==> config.mk <==
export PLATFORM = asap7
export DESIGN_NAME = alsu_seq_flat
export DESIGN_NICKNAME = d
export VERILOG_FILES = /design/src/rtl/alsu_seq_if.sv /design/src/rtl/alsu_seq.sv /design/src/flat_wrapper.sv
export SDC_FILE = /design/constraint.sdc
export NUM_CORES = 1
export LEC_CHECK = 0
export BUFFER_PORTS_ARGS = -buffer_cell BUFx2_ASAP7_75t_R
export CORE_MARGIN = 1
export CORE_UTILIZATION = 50
export CORNER = WC
export CTS_BUF_LIST = BUFx16f_ASAP7_75t_R
export CTS_CLUSTER_DIAMETER = 15
export DETAILED_ROUTE_END_ITERATION = 10
export GPL_ROUTABILITY_DRIVEN = 0
export PLACE_DENSITY = 0.72
export SKIP_CTS_REPAIR_TIMING = 1
export SYNTH_ARGS = -nofsm -noshare
export SYNTH_HDL_FRONTEND = slang
export SYNTH_SLANG_ARGS = --single-unit
==> constraint.sdc <==
# times in ps, capacitances in fF
create_clock -name clk -period 790 [get_ports clk]
set_input_delay 79 -clock clk [delete_from_list [all_inputs] [get_ports clk]]
set_output_delay 79 -clock clk [all_outputs]
set_load 2 [all_outputs]
==> src/rtl/alsu_seq_if.sv <==
// Request/result bus for alsu_seq: one request channel and one result channel.
// Both channels use valid/ready: a transfer happens on the rising edge where valid && ready; the sender holds its payload stable while valid is high and ready is low.
interface alsu_seq_if #(
  parameter int WIDTH = 8
);
  logic               in_valid;
  logic               in_ready;
  logic [2:0]         opcode;
  logic [WIDTH-1:0]   A;
  logic [WIDTH-1:0]   B;
  logic               cin;
  logic               SI;
  logic               sh_left;
  logic               red_op_A;
  logic               red_op_B;
  logic               pass_A;
  logic               pass_B;
  logic               out_valid;
  logic               out_ready;
  logic [2*WIDTH-1:0] out;
  logic               err;

  modport master (
    output in_valid, opcode, A, B, cin, SI, sh_left,
           red_op_A, red_op_B, pass_A, pass_B, out_ready,
    input  in_ready, out_valid, out, err
  );

  modport slave (
    input  in_valid, opcode, A, B, cin, SI, sh_left,
           red_op_A, red_op_B, pass_A, pass_B, out_ready,
    output in_ready, out_valid, out, err
  );
endinterface

==> src/rtl/alsu_seq.sv <==
// Sequential ALSU: IDLE/EXEC/DONE handshake FSM around AND/XOR/ADD/MUL/SHIFT/ROTATE.
// Define ALSU_SEQ_MUL_EN to build the EXEC state and shift-add multiplier; otherwise MUL is invalid.
module alsu_seq #(
  parameter int    WIDTH          = 8,
  parameter string INPUT_PRIORITY = "A",
  parameter string FULL_ADDER     = "ON",
  parameter int    LED_W          = 16
) (
  input  logic             clk,
  input  logic             rst,
  alsu_seq_if.slave        bus,
  output logic [LED_W-1:0] leds,
  output logic [1:0]       state_dbg
);
  localparam int OW    = 2 * WIDTH;
  localparam bit PRI_A = (INPUT_PRIORITY == "A");
  localparam bit FA_ON = (FULL_ADDER == "ON");
`ifdef ALSU_SEQ_MUL_EN
  localparam bit MUL_EN = 1'b1;
  localparam int CW     = $clog2(WIDTH);
`else
  localparam bit MUL_EN = 1'b0;
`endif

  typedef enum logic [1:0] {
    IDLE = 2'd0,
`ifdef ALSU_SEQ_MUL_EN
    EXEC = 2'd1,
`endif
    DONE = 2'd2
  } state_t;

  state_t state, state_nxt;
  logic   done_load;
  logic   accept;

  logic [2:0]       cap_op,      nxt_op;
  logic [WIDTH-1:0] cap_a,       nxt_a;
  logic [WIDTH-1:0] cap_b,       nxt_b;
  logic             cap_cin,     nxt_cin;
  logic             cap_si,      nxt_si;
  logic             cap_sh_left, nxt_sh_left;
  logic             cap_red_a,   nxt_red_a;
  logic             cap_red_b,   nxt_red_b;
  logic             cap_pass_a,  nxt_pass_a;
  logic             cap_pass_b,  nxt_pass_b;

  logic [OW-1:0]    out_r;
  logic             err_r;
  logic [LED_W-1:0] leds_r;

  logic             red_any, red_use_a, pass_use_a, pass_use_b, is_mul, invalid;
  logic [WIDTH-1:0] red_opnd, low;
  logic [OW-1:0]    op_result, sel_result, mul_final;

`ifdef ALSU_SEQ_MUL_EN
  logic [OW-1:0]    mul_acc, mul_mcand;
  logic [WIDTH-1:0] mul_mplier;
  logic [CW-1:0]    mul_cnt;

  // One partial product per EXEC cycle; the last one is folded into the result write.
  assign mul_final = mul_acc + (mul_mplier[0] ? mul_mcand : '0);
`else
  assign mul_final = '0;
`endif

  assign accept = bus.in_valid && bus.in_ready;

  // Captured copies: freshly sampled on acceptance, otherwise the held request.
  assign nxt_op      = accept ? bus.opcode   : cap_op;
  assign nxt_a       = accept ? bus.A        : cap_a;
  assign nxt_b       = accept ? bus.B        : cap_b;
  assign nxt_cin     = accept ? bus.cin      : cap_cin;
  assign nxt_si      = accept ? bus.SI       : cap_si;
  assign nxt_sh_left = accept ? bus.sh_left  : cap_sh_left;
  assign nxt_red_a   = accept ? bus.red_op_A : cap_red_a;
  assign nxt_red_b   = accept ? bus.red_op_B : cap_red_b;
  assign nxt_pass_a  = accept ? bus.pass_A   : cap_pass_a;
  assign nxt_pass_b  = accept ? bus.pass_B   : cap_pass_b;

  assign red_any    = nxt_red_a || nxt_red_b;
  assign red_use_a  = nxt_red_a && (!nxt_red_b || PRI_A);
  assign red_opnd   = red_use_a ? nxt_a : nxt_b;
  assign pass_use_a = nxt_pass_a && (!nxt_pass_b || PRI_A);
  assign pass_use_b = nxt_pass_b && !pass_use_a;
  assign is_mul     = (nxt_op == 3'b011);
  assign invalid    = (nxt_op[2:1] == 2'b11)
                   || (red_any && (nxt_op[2:1] != 2'b00))
                   || (is_mul && !MUL_EN);
  assign low        = out_r[WIDTH-1:0];

  always_comb begin
    op_result = '0;
    case (nxt_op)
      3'b000: op_result = red_any ? OW'(&red_opnd) : OW'(nxt_a & nxt_b);
      3'b001: op_result = red_any ? OW'(^red_opnd) : OW'(nxt_a ^ nxt_b);
      3'b010: op_result = OW'(nxt_a) + OW'(nxt_b) + OW'(FA_ON && nxt_cin);
      3'b011: op_result = mul_final;
      3'b100: op_result = OW'(nxt_sh_left ? {low[WIDTH-2:0], nxt_si}
                                          : {nxt_si, low[WIDTH-1:1]});
      3'b101: op_result = OW'(nxt_sh_left ? {low[WIDTH-2:0], low[WIDTH-1]}
                                          : {low[0], low[WIDTH-1:1]});
      default: op_result = '0;
    endcase
  end

  always_comb begin
    sel_result = op_result;
    if (invalid)         sel_result = '0;
    else if (pass_use_a) sel_result = OW'(nxt_a);
    else if (pass_use_b) sel_result = OW'(nxt_b);
  end

  always_comb begin
    state_nxt = state;
    done_load = 1'b0;
    case (state)
      IDLE: begin
        if (accept) begin
          if (MUL_EN && is_mul && !invalid) begin
`ifdef ALSU_SEQ_MUL_EN
            state_nxt = EXEC;
`endif
          end else begin
            state_nxt = DONE;
            done_load = 1'b1;
          end
        end
      end
`ifdef ALSU_SEQ_MUL_EN
      EXEC: begin
        if (mul_cnt == CW'(WIDTH - 1)) begin
          state_nxt = DONE;
          done_load = 1'b1;
        end
      end
`endif
      DONE: begin
        if (bus.out_ready) state_nxt = IDLE;
      end
      default: state_nxt = IDLE;
    endcase
  end

  always_ff @(posedge clk) begin
    if (rst) begin
      state       <= IDLE;
      cap_op      <= '0;
      cap_a       <= '0;
      cap_b       <= '0;
      cap_cin     <= 1'b0;
      cap_si      <= 1'b0;
      cap_sh_left <= 1'b0;
      cap_red_a   <= 1'b0;
      cap_red_b   <= 1'b0;
      cap_pass_a  <= 1'b0;
      cap_pass_b  <= 1'b0;
      out_r       <= '0;
      err_r       <= 1'b0;
      leds_r      <= '0;
    end else begin
      state       <= state_nxt;
      cap_op      <= nxt_op;
      cap_a       <= nxt_a;
      cap_b       <= nxt_b;
      cap_cin     <= nxt_cin;
      cap_si      <= nxt_si;
      cap_sh_left <= nxt_sh_left;
      cap_red_a   <= nxt_red_a;
      cap_red_b   <= nxt_red_b;
      cap_pass_a  <= nxt_pass_a;
      cap_pass_b  <= nxt_pass_b;
      if (done_load) begin
        out_r  <= sel_result;
        err_r  <= invalid;
        leds_r <= invalid ? ~leds_r : '0;
      end
    end
  end

`ifdef ALSU_SEQ_MUL_EN
  always_ff @(posedge clk) begin
    if (rst) begin
      mul_acc    <= '0;
      mul_mcand  <= '0;
      mul_mplier <= '0;
      mul_cnt    <= '0;
    end else if (accept) begin
      mul_acc    <= '0;
      mul_mcand  <= OW'(bus.A);
      mul_mplier <= bus.B;
      mul_cnt    <= '0;
    end else if (state == EXEC) begin
      mul_acc    <= mul_final;
      mul_mcand  <= mul_mcand << 1;
      mul_mplier <= mul_mplier >> 1;
      mul_cnt    <= mul_cnt + 1'b1;
    end
  end
`endif

  assign bus.in_ready  = (state == IDLE);
  assign bus.out_valid = (state == DONE);
  assign bus.out       = out_r;
  assign bus.err       = err_r;
  assign leds          = leds_r;
  assign state_dbg     = state;
endmodule

==> src/flat_wrapper.sv <==
// flat-port wrapper written by rule: the top's interface ports become plain ports
module alsu_seq_flat 
#(
  parameter int    WIDTH          = 8,
  parameter string INPUT_PRIORITY = " ",
  parameter string FULL_ADDER     = "  ",
  parameter int    LED_W          = 16
)
  (clk, rst, leds, state_dbg, bus_in_valid, bus_opcode, bus_A, bus_B, bus_cin, bus_SI, bus_sh_left, bus_red_op_A, bus_red_op_B, bus_pass_A, bus_pass_B, bus_out_ready, bus_in_ready, bus_out_valid, bus_out, bus_err);
  alsu_seq_if #(.WIDTH(WIDTH)) bus_i ();
  input  logic clk;
  input  logic rst;
  output logic [LED_W-1:0] leds;
  output logic [1:0] state_dbg;
  input wire logic [$bits(bus_i.in_valid)-1:0] bus_in_valid;
  input wire logic [$bits(bus_i.opcode)-1:0] bus_opcode;
  input wire logic [$bits(bus_i.A)-1:0] bus_A;
  input wire logic [$bits(bus_i.B)-1:0] bus_B;
  input wire logic [$bits(bus_i.cin)-1:0] bus_cin;
  input wire logic [$bits(bus_i.SI)-1:0] bus_SI;
  input wire logic [$bits(bus_i.sh_left)-1:0] bus_sh_left;
  input wire logic [$bits(bus_i.red_op_A)-1:0] bus_red_op_A;
  input wire logic [$bits(bus_i.red_op_B)-1:0] bus_red_op_B;
  input wire logic [$bits(bus_i.pass_A)-1:0] bus_pass_A;
  input wire logic [$bits(bus_i.pass_B)-1:0] bus_pass_B;
  input wire logic [$bits(bus_i.out_ready)-1:0] bus_out_ready;
  output wire logic [$bits(bus_i.in_ready)-1:0] bus_in_ready;
  output wire logic [$bits(bus_i.out_valid)-1:0] bus_out_valid;
  output wire logic [$bits(bus_i.out)-1:0] bus_out;
  output wire logic [$bits(bus_i.err)-1:0] bus_err;
  assign bus_i.in_valid = bus_in_valid;
  assign bus_i.opcode = bus_opcode;
  assign bus_i.A = bus_A;
  assign bus_i.B = bus_B;
  assign bus_i.cin = bus_cin;
  assign bus_i.SI = bus_SI;
  assign bus_i.sh_left = bus_sh_left;
  assign bus_i.red_op_A = bus_red_op_A;
  assign bus_i.red_op_B = bus_red_op_B;
  assign bus_i.pass_A = bus_pass_A;
  assign bus_i.pass_B = bus_pass_B;
  assign bus_i.out_ready = bus_out_ready;
  assign bus_in_ready = bus_i.in_ready;
  assign bus_out_valid = bus_i.out_valid;
  assign bus_out = bus_i.out;
  assign bus_err = bus_i.err;
  alsu_seq #(.WIDTH(WIDTH), .INPUT_PRIORITY(INPUT_PRIORITY), .FULL_ADDER(FULL_ADDER), .LED_W(LED_W)) u_core (.clk(clk), .rst(rst), .bus(bus_i), .leds(leds), .state_dbg(state_dbg));
endmodule
==> results of run 1 <==
final cells by class:
| type | instances | area, sq um | area share |
|---|---|---|---|
| clock buffers | 6 | 1.92 | 0.0294 |
| clock inverters | 2 | 0.437 | 0.00668 |
| inverters | 43 | 1.90 | 0.0290 |
| multi-input cells | 355 | 38.7 | 0.591 |
| flip-flops and latches | 52 | 15.2 | 0.232 |
| well taps | 80 | 2.33 | 0.0356 |
| tie cells | 8 | 0.350 | 0.00535 |
| repair buffers | 62 | 4.68 | 0.0715 |
flip-flops by register name (all words and copies together), names as in the netlist:
register,cells
u_core.cap_red_a,1
u_core.bus.err,1
u_core.bus.out,9
u_core.cap_pass_b,1
u_core.leds,16
u_core.cap_si,1
u_core.cap_pass_a,1
u_core.cap_sh_left,1
u_core.cap_red_b,1
u_core.cap_a,8
u_core.cap_b,8
u_core.cap_op,3
u_core.state_dbg,1
power groups by stage:
stage / combinational, mW / sequential [mW] / clock (mW)
2_1_floorplan: 0.0661 / 0.0735 / 0
3_5_place_dp: 0.0710 / 0.0742 / 0
5_1_grt: 0.0750 / 0.0728 / 0.0715
3_3_place_gp: 0.0707 / 0.0741 / 0
6_report: 0.0719 / 0.0725 / 0.0683
4_1_cts: 0.0713 / 0.0726 / 0.0693
layer usage:
metal  vias to the layer above  track usage
M1                        1775            -
M6                           0            0
M2                        2441        0.215
M4                          51       0.0327
M7                           -            0
M3                         300        0.187
M5                           2       0.0215
synthesized netlist by cell type (all sizes together):
cell | number | area share
TIELO | 1 | 0.00071
AOI22 | 2 | 0.0047
OAI22 | 1 | 0.0024
BUF | 61 | 0.096
AO222 | 2 | 0.0057
NOR3 | 2 | 0.0052
AOI211 | 6 | 0.017
AO21 | 55 | 0.078
OA22 | 1 | 0.0024
OA31 | 1 | 0.0035
AND2 | 45 | 0.065
OR4 | 4 | 0.0066
OA21 | 14 | 0.023
AND3 | 22 | 0.032
AO211 | 3 | 0.011
AOI221 | 2 | 0.0066
AND5 | 3 | 0.0057
AO221 | 8 | 0.019
OR3 | 9 | 0.013
DFFHQN | 52 | 0.25
INV | 43 | 0.030
NAND2 | 40 | 0.058
OR2 | 8 | 0.013
XOR2 | 4 | 0.010
AO33 | 2 | 0.0047
FA | 1 | 0.0033
XNOR2 | 18 | 0.047
OAI21 | 5 | 0.0095
AND4 | 10 | 0.017
OA211 | 31 | 0.059
AOI21 | 17 | 0.032
AO32 | 6 | 0.011
MAJ | 6 | 0.013
NAND3 | 8 | 0.021
NOR2 | 19 | 0.027
cell families after synthesis:
| group | after synthesis |
|---|---|
| AND/OR/NAND/NOR | 170 |
| AO/OA/AOI/OAI | 156 |
| buffers and inverters | 104 |
| flip-flops | 52 |
| XOR/XNOR | 22 |
| adder cells (fa/ha/maj) | 7 |
| other | 1 |
worst register-to-register path, stage by stage, from the launching register on:
cell and delay (ps):
DFFHQNx2 140, BUFx3 75, AND2x6 65, AO21x1 87, MAJx2 64, AO221x1 44
OA211x2 61, XNOR2x1 33, AO221x1 52, AO32x1 48
worst max-delay path by stage:
stage | startpoint | end | cells past startpoint
after detailed placement | bus_in_valid | u_core.bus.out[7]$_SDFFE_PP0P_ | 10
after floorplan | u_core.state_dbg[1]$_SDFFE_PP0P_ | u_core.bus.out[6]$_SDFFE_PP0P_ | 13
final | u_core.state_dbg[1]$_SDFFE_PP0P_ | u_core.bus.out[6]$_SDFFE_PP0P_ | 9
after global placement | u_core.state_dbg[1]$_SDFFE_PP0P_ | u_core.bus.out[6]$_SDFFE_PP0P_ | 9
after global routing | u_core.state_dbg[1]$_SDFFE_PP0P_ | u_core.bus.out[6]$_SDFFE_PP0P_ | 11
after CTS | u_core.state_dbg[1]$_SDFFE_PP0P_ | u_core.bus.out[6]$_SDFFE_PP0P_ | 9
==> run summary, run 1 <==
The xor and xnor fraction of the mapped netlist area was 0.0577. Clock skew on the completed layout was measured at 3.89 ps. In this run the top signal layer used is M6. No sink is reached through more buffers than the 2 on the longest clock path.

The logs give 2040 um for the first-pass GRT wire length and 654 for the number of fill cells. For this run, the detailed router's first-pass iteration total came to 4. The launch point of the worst reg-to-reg path was u_core.state_dbg[1]$_SDFFE_PP0P_. The tightest slew margin relative to the limit was 0.296. In this run, the number of DRC markers left after iteration 0 of detailed routing was 121.

The total of buffers placed on input and output ports was 57. After detailed routing, the total wire length is 1290 um. The area growth from synthesis to layout is 6.10%. For the share of power burned in registers, the log shows 0.341. Across the run, the number of max-cap violations was 0. After clock tree synthesis, the clock-pin slew on the worst setup and hold paths is 19 ps.

The fraction of final layout cells with drive strength greater than 1 came out at 0.402. For the worst setup path, the data required time is 841 ps. Leaving out fill and tap cells, the most frequent cells in the layout are BUFx2, AO21x1, DFFHQNx1, AND2x2, INVx1. Walking the worst path, the cells encountered are BUFx3, AND2x6, AO21x1, MAJx2, AO221x1, OA211x2, XNOR2x1, AO221x1, AO32x1. The run gives 0.547 as the core occupancy in the finished layout.

The fraction of the mapped netlist area in adder cells was 0.0161; the die area was 172 sq um. TritonCTS created 5 clock buffers. The power per unit of standard cell area was 3250 nW/um^2; the overall die width was 13.1 um.

The run finished with clean final reports. The largest individual stage delay along the critical path comes from the cell DFFHQNx2. Internal power comes to 145 uW.

The detailed-route via count is 4569, and the complex-gate fraction of the synthesized area is 0.290. Setup repair after global routing left no endpoint under its margin. The logs give 792 nW for the static leakage power and 0 for the antenna diode instance count. The power share of the combinational group is 0.338. The minimum clock period after layout is 677 ps, and the maximum fanout along the worst path is 27. For the final cell count without fillers, the log shows 608.

The run gives 623 um as the amount of wire on M3 after detailed routing. Setup violations remaining at the end of the flow were counted as 0. After synthesis, the largest family of logic cells by area is compound AO/OA/AOI/OAI gates. Summing all non-filler instances in the final layout gives an area of 65.4 sq um. The post-synthesis instance total is 512, and the row count is 40. After detailed routing, the average wire length per cell comes to 2.13 um.

After global routing the overflow that remains totals 0. Final period utilization: 0.857. The worst hold path class was in -> reg. The synthesized netlist contains 47 unique library cells. The worst setup path is launched from a flop.

The tools report the clock latency reported for the late side of the worst-skew pair as 59 ps. The sequential area share after synthesis is 0.246. For this design the total switching power over the nets is 66.5 uW.

The maximum level of the CTS H-tree is 2, and the post-synthesis sequential element count is 52. End of the worst register-to-register path: u_core.bus.out[6]$_SDFFE_PP0P_. The logs give 0.516 for the starting utilization of the core area and 1 for the count of yosys warnings during synthesis.

The library cell used most frequently in the layout, excluding fill and tap cells, is BUFx2. The logs give 600 for the cell total after placement and 493 um for the wire length on M2. The wire length on M4 was 134 um. In this run the count of I/O pins placed on the die edge is 67. The clock net in this run drives a total of 52 sinks. The clock power share was 0.321; the signal arrival time at the worst endpoint was 728 ps. The number of buffers and inverters on the critical path was 1.

Hold is met by 62.6 ps. The post-detailed-placement cell area was 63.1 sq um. Simple-gate share of the synthesized area: 0.263.

After floorplanning, the core was sized to cover 120 sq um. The reg-to-reg setup timing slack is 113 ps, and the via density per instance is 7.51. The post-placement worst setup slack came out at 122 ps. The post-route worst setup slack was 113 ps; the number of cells traversed by the worst hold path was 2. The root buffer cell chosen for the clock tree is BUFx16f.

The tools report the detailed placer's ending HPWL as 964 um. The critical path's top delay family was compound AO/OA/AOI/OAI gates. The tools report the peak clock frequency supported by timing as 1.48 GHz.

Counting cells, the worst reg-to-reg path comes to 9. Summing internal, switching and leakage power gives 213 uW. For the max-slew violation count, the log shows 0. The switching part of the total power came out at 0.313. The run gives 0 ps as the final setup TNS. The worst setup path is of the reg -> reg kind. Entering global routing, the biggest net connects 52 pins. The number of global-route vias before repair is 4216. Net count reported at finish: 558. The tools report the post-synthesis instance area as 61.7 sq um.

At the pin with the least slew margin, the transition time is 225 ps. In this run the remaining antenna-violating nets after routing total 0. The kind of capture point of the worst setup path is a flop.

Destination of the worst hold path: u_core.bus.err$_SDFFE_PP0P_. The tools report the count of unresolved DRC violations after routing as 0. Measured along the y axis, the die boundary spans 13.1 um.

The largest single stage delay on the critical path is 140 ps. The number of endpoints with negative hold slack in the final report is 0. Among the stages of the critical path, the cell type that occurs most often is AO221x1. The global-route usage over all layers was 0.0936. Across the VDD grid, the largest voltage drop is 3.02 mV.

In this run the most critical hold path is launched from rst. TritonCTS built the clock tree. Mean instance size in the synthesized netlist: 0.120 sq um.
Note: power is estimated with default switching activity, not from simulation.
==> run 2: changes to the inputs <==
--- a/config.mk
+++ b/config.mk
@@ -5,15 +5,15 @@
 export SDC_FILE = /design/constraint.sdc
 export NUM_CORES = 1
 export LEC_CHECK = 0
+export ABC_AREA = 1
 export BUFFER_PORTS_ARGS = -buffer_cell BUFx2_ASAP7_75t_R
-export CORE_MARGIN = 1
 export CORE_UTILIZATION = 50
 export CORNER = WC
 export CTS_BUF_LIST = BUFx16f_ASAP7_75t_R
 export CTS_CLUSTER_DIAMETER = 15
 export DETAILED_ROUTE_END_ITERATION = 10
 export GPL_ROUTABILITY_DRIVEN = 0
-export PLACE_DENSITY = 0.72
+export PLACE_DENSITY = 0.73
 export SKIP_CTS_REPAIR_TIMING = 1
 export SYNTH_ARGS = -nofsm -noshare
 export SYNTH_HDL_FRONTEND = slang
==> constraint.sdc (replaced) <==
# times in ps, capacitances in fF
create_clock -name clk -period 840 [get_ports clk]
set_input_delay 84 -clock clk [delete_from_list [all_inputs] [get_ports clk]]
set_output_delay 84 -clock clk [all_outputs]
set_load 2 [all_outputs]
==> run 2 against run 1 <==
Effect of this change: clock power shrank 18%; highest routed layer is now M5; setup slack better by 19 ps; clock-buffer cell count decreased by 1; sequential share of layout area rose by 0.79 points; global-route usage fell by 1.2 points; via count shrank 12%; cell count increased by 0.99%; first-iteration DRC count down 81%; worst hold slack improved by 9.9 ps; wire length fell by 17%; largest power group unchanged; register-to-register slack improved by 19 ps.
==> run summary, run 2 <==
The run finished with clean final reports. The tools report the net count reported at finish as 566 (+1.4%). The first-pass GRT wire length was 1770 um (-13%); the number of global-route vias before repair was 3830 (-9.2%). The cell total after placement was 606 (+1.0%); the actual transition at the worst max-transition pin was 249 ps (+23.3 ps). Critical path class: reg -> reg. Compared with the post-synthesis result, the final layout area differs by 9.59%. The tools report the post-synthesis instance area as 57.8 sq um (-6.4%).

The average detailed-routed wire length per instance was 1.76 um (-17%). The die area was 162 sq um (-5.4%); the worst clock skew was 4.23 ps (+0.342 ps). Sequential area share after synthesis: 0.263 (+0.0168). The total net switching power came out at 62.9 uW (-5.4%). The number of buffers created by CTS is 5 (unchanged). Ranked by total cell area, the synthesized netlist is headed by DFFHQNx1, OA21x2, AOI21x1. The logs give 0.353 (+0.012) for the share of power burned in registers and 39 (-25%) for the largest net degree at the start of global routing. The static leakage power is 767 nW (-3.2%), and the number of distinct library cells after synthesis is 35 (-26%). The tightest slew margin relative to the limit is 0.223 (-0.0729), and the peak clock frequency supported by timing is 1.41 GHz (-4.3%).

The tools report the detailed placer's ending HPWL as 849 um (-12%). The required time at the worst-slack endpoint came out at 890 ps (+49 ps). Number of flip-flops under the largest register name: 16 (unchanged). The most frequent standard cell in the layout excluding fill and tap cells was INVx1.

The switching part of the total power works out to 0.336 (+0.0230). The run gives 23 (-81%) as the first-iteration detailed-routing DRC count. The maximum level of the CTS H-tree is 2 (unchanged), and the total global routing overflow is 0 (unchanged). For the final cell count without fillers, the log shows 614 (+0.99%).

The core footprint is 113 sq um (-5.8%), and the number of nets with antenna violations after routing is 0 (unchanged). The run gives 124 uW (-15%) as the internal power consumption. The logs give 0 (unchanged) for the number of max-cap violations and 0 (unchanged) for the count of unresolved DRC violations after routing. The number of endpoints with negative hold slack in the final report came out at 0 (unchanged). The die extent in y works out to 12.7 um (-2.7%).

The final period utilization was 0.842 (-0.0145); the row count was 39 (-2.5%). Count of pins on the block boundary: 67 (unchanged). The mean instance size in the synthesized netlist works out to 0.117 sq um (-3.2%). The leading register cell type out of synthesis was DFFHQNx1. The CTS clock-pin slew for the worst setup and hold paths is 18 ps (about the same). Setup repair after global routing left no endpoint under its margin. The run gives 0.348 (+0.010) as the power share of the combinational group. The element type at the critical path start was a flop. The max-slew violation count was 0 (unchanged). The run gives 0.513 (-0.00303) as the starting utilization of the core area. The clock tree buffer depth is 2 (unchanged). The total of buffers placed on input and output ports was 57 (unchanged); the clock latency reported for the late side of the worst-skew pair was 58 ps (about the same).

The total power draw is 187 uW (-12%). The run gives 1.39 mV (-54%) as the worst ir drop on vdd. The commonest cells after synthesis are INVx1, OA21x2, DFFHQNx1, AND2x2, AOI21x1.

The detailed-route via count is 4041 (-12%). The post-synthesis instance total is 495 (-3.3%), and the overall die width is 12.7 um (-2.7%). The iteration count of the initial detailed-routing pass was 2 (-2). The total length of routed wires came out at 1080 um (-17%). The run gives 0.299 (-0.022) as the clock power share. The area share of the largest cell type after synthesis is 0.263 (+0.0168), and the power per unit of standard cell area is 2960 nW/um^2 (-8.9%).

Most frequent cell after synthesis: INVx1. The via density per instance works out to 6.58 (-12%). The post-synthesis sequential element count is 52 (unchanged), and the antenna diode instance count is 0 (unchanged). TritonCTS built the clock tree.

Clock tree synthesis selected as its root buffer the cell BUFx16f. Global-route usage over all layers: 0.0813 (-0.0122). The final setup violation count is 0 (unchanged), and the fraction of final layout cells with drive strength greater than 1 is 0.382 (-0.0191).

The biggest area contributor in the post-synthesis netlist is DFFHQNx1. The library cells used most frequently in the layout, excluding fill and tap cells, are INVx1, BUFx2, OA21x2, DFFHQNx1, AND2x2. The maximum fanout along the worst path is 28 (+3.7%). The signal arrival time at the worst endpoint was 757 ps (+30 ps); the count of yosys warnings during synthesis was 1 (unchanged). The final setup TNS is 0 ps (unchanged), and the minimum clock period after layout is 707 ps (+30.6 ps). The proportion of register bits with asynchronous set or reset after synthesis came out at 0 (unchanged). The worst setup path is captured at a flop. The worst hold path class was in -> reg. The number of clock sinks seen by CTS was 52 (unchanged); the final worst hold slack was 72.5 ps (+9.85 ps).
[run 2: cell types whose count changed in the layout (fill, tap and decap cells not counted), moves of 11 or more]
cell / previous run / this run
OA211x2: 31 / 5
NOR2x1: 19 / 33
AND3x1: 19 / 8
INVx1: 42 / 70
OA21x2: 14 / 54
AO21x1: 54 / 19
OAI21x1: 5 / 28
NAND3x1: 8 / 21
XNOR2x2: 16 / 0
AOI21x1: 17 / 43
[run 2: logic make-up (layout without fill, tap and decap cells)]
logic type | count (synthesis) | count (layout) | share of synthesized area
XOR/XNOR | 8 | 8 | 0.0235
other | 1 | 8 | 0.000757
AND/OR/NAND/NOR | 160 | 160 | 0.286
AO/OA/AOI/OAI | 161 | 161 | 0.305
flip-flops | 52 | 52 | 0.263
adder cells (fa/ha/maj) | 1 | 1 | 0.00353
buffers and inverters | 112 | 146 | 0.118
[run 2: metal layers]
layer | vias up | track usage | wire length (um) | share of wire
M2 | 2183 | 0.189 | 445 | 0.41
M1 | 1644 | - | - | -
M5 | 0 | 0.0183 | 26 | 0.024
M6 | 0 | 0 | 0 | 0
M7 | - | 0 | 0 | 0
M4 | 33 | 0.0233 | 82 | 0.076
M3 | 181 | 0.165 | 523 | 0.49
[run 2: power by group through the flow]
stage	registers, mW	logic [mW]	clock network (mW)
after floorplan	0.0677	0.0581	0
after global placement	0.0678	0.0643	0
after detailed placement	0.0678	0.0650	0
after CTS	0.0663	0.0653	0.0562
after global routing	0.0664	0.0685	0.0579
final	0.0662	0.0652	0.0560
[run 2: critical path, stage by stage (launching register included)]
cell and delay, ps:
DFFHQNx2 89, BUFx2 134, NAND3x1 51, NAND2x2 77
NOR2x2 68, INVx2 43, OA21x2 49, NOR2x2 40
OA211x2 77, AO21x1 35, AND2x4 28
[run 2: per-stage QoR]
step | setup WS [ps] | area [sq um] | utilization
after floorplan | 245 | 58.1 | -
after global placement | 148 | 61.5 | 0.546
after detailed placement | 139 | 61.5 | 0.546
after CTS | 134 | 63.3 | 0.562
after global routing | 104 | 63.3 | 0.562
final | 133 | 63.3 | 0.562
[run 2: area by class of cell]
| type | instances | area, sq um |
|---|---|---|
| inverter | 78 | 3.56 |
| sequential | 52 | 15.2 |
| clock inverter | 3 | 0.233 |
| timing repair buffer | 60 | 4.39 |
| fill | 622 | 49.3 |
| clock buffer | 5 | 1.60 |
| tap | 78 | 2.27 |
| multi-input combinational | 330 | 35.7 |
| tie | 8 | 0.350 |
[run 2: final timing paths]
path	startpoint	end	slack [ps]	cells past startpoint
setup / recovery	u_core.state_dbg[1]$_SDFFE_PP0P_	u_core.bus.out[8]$_SDFFE_PP0P_	133	10
hold / removal	bus_out_ready	u_core.state_dbg[1]$_SDFFE_PP0P_	72	3
setup reg to reg	u_core.state_dbg[1]$_SDFFE_PP0P_	u_core.bus.out[8]$_SDFFE_PP0P_	133	10
hold reg to reg	u_core.leds[9]$_SDFFE_PP0P_	u_core.leds[9]$_SDFFE_PP0P_	107	2
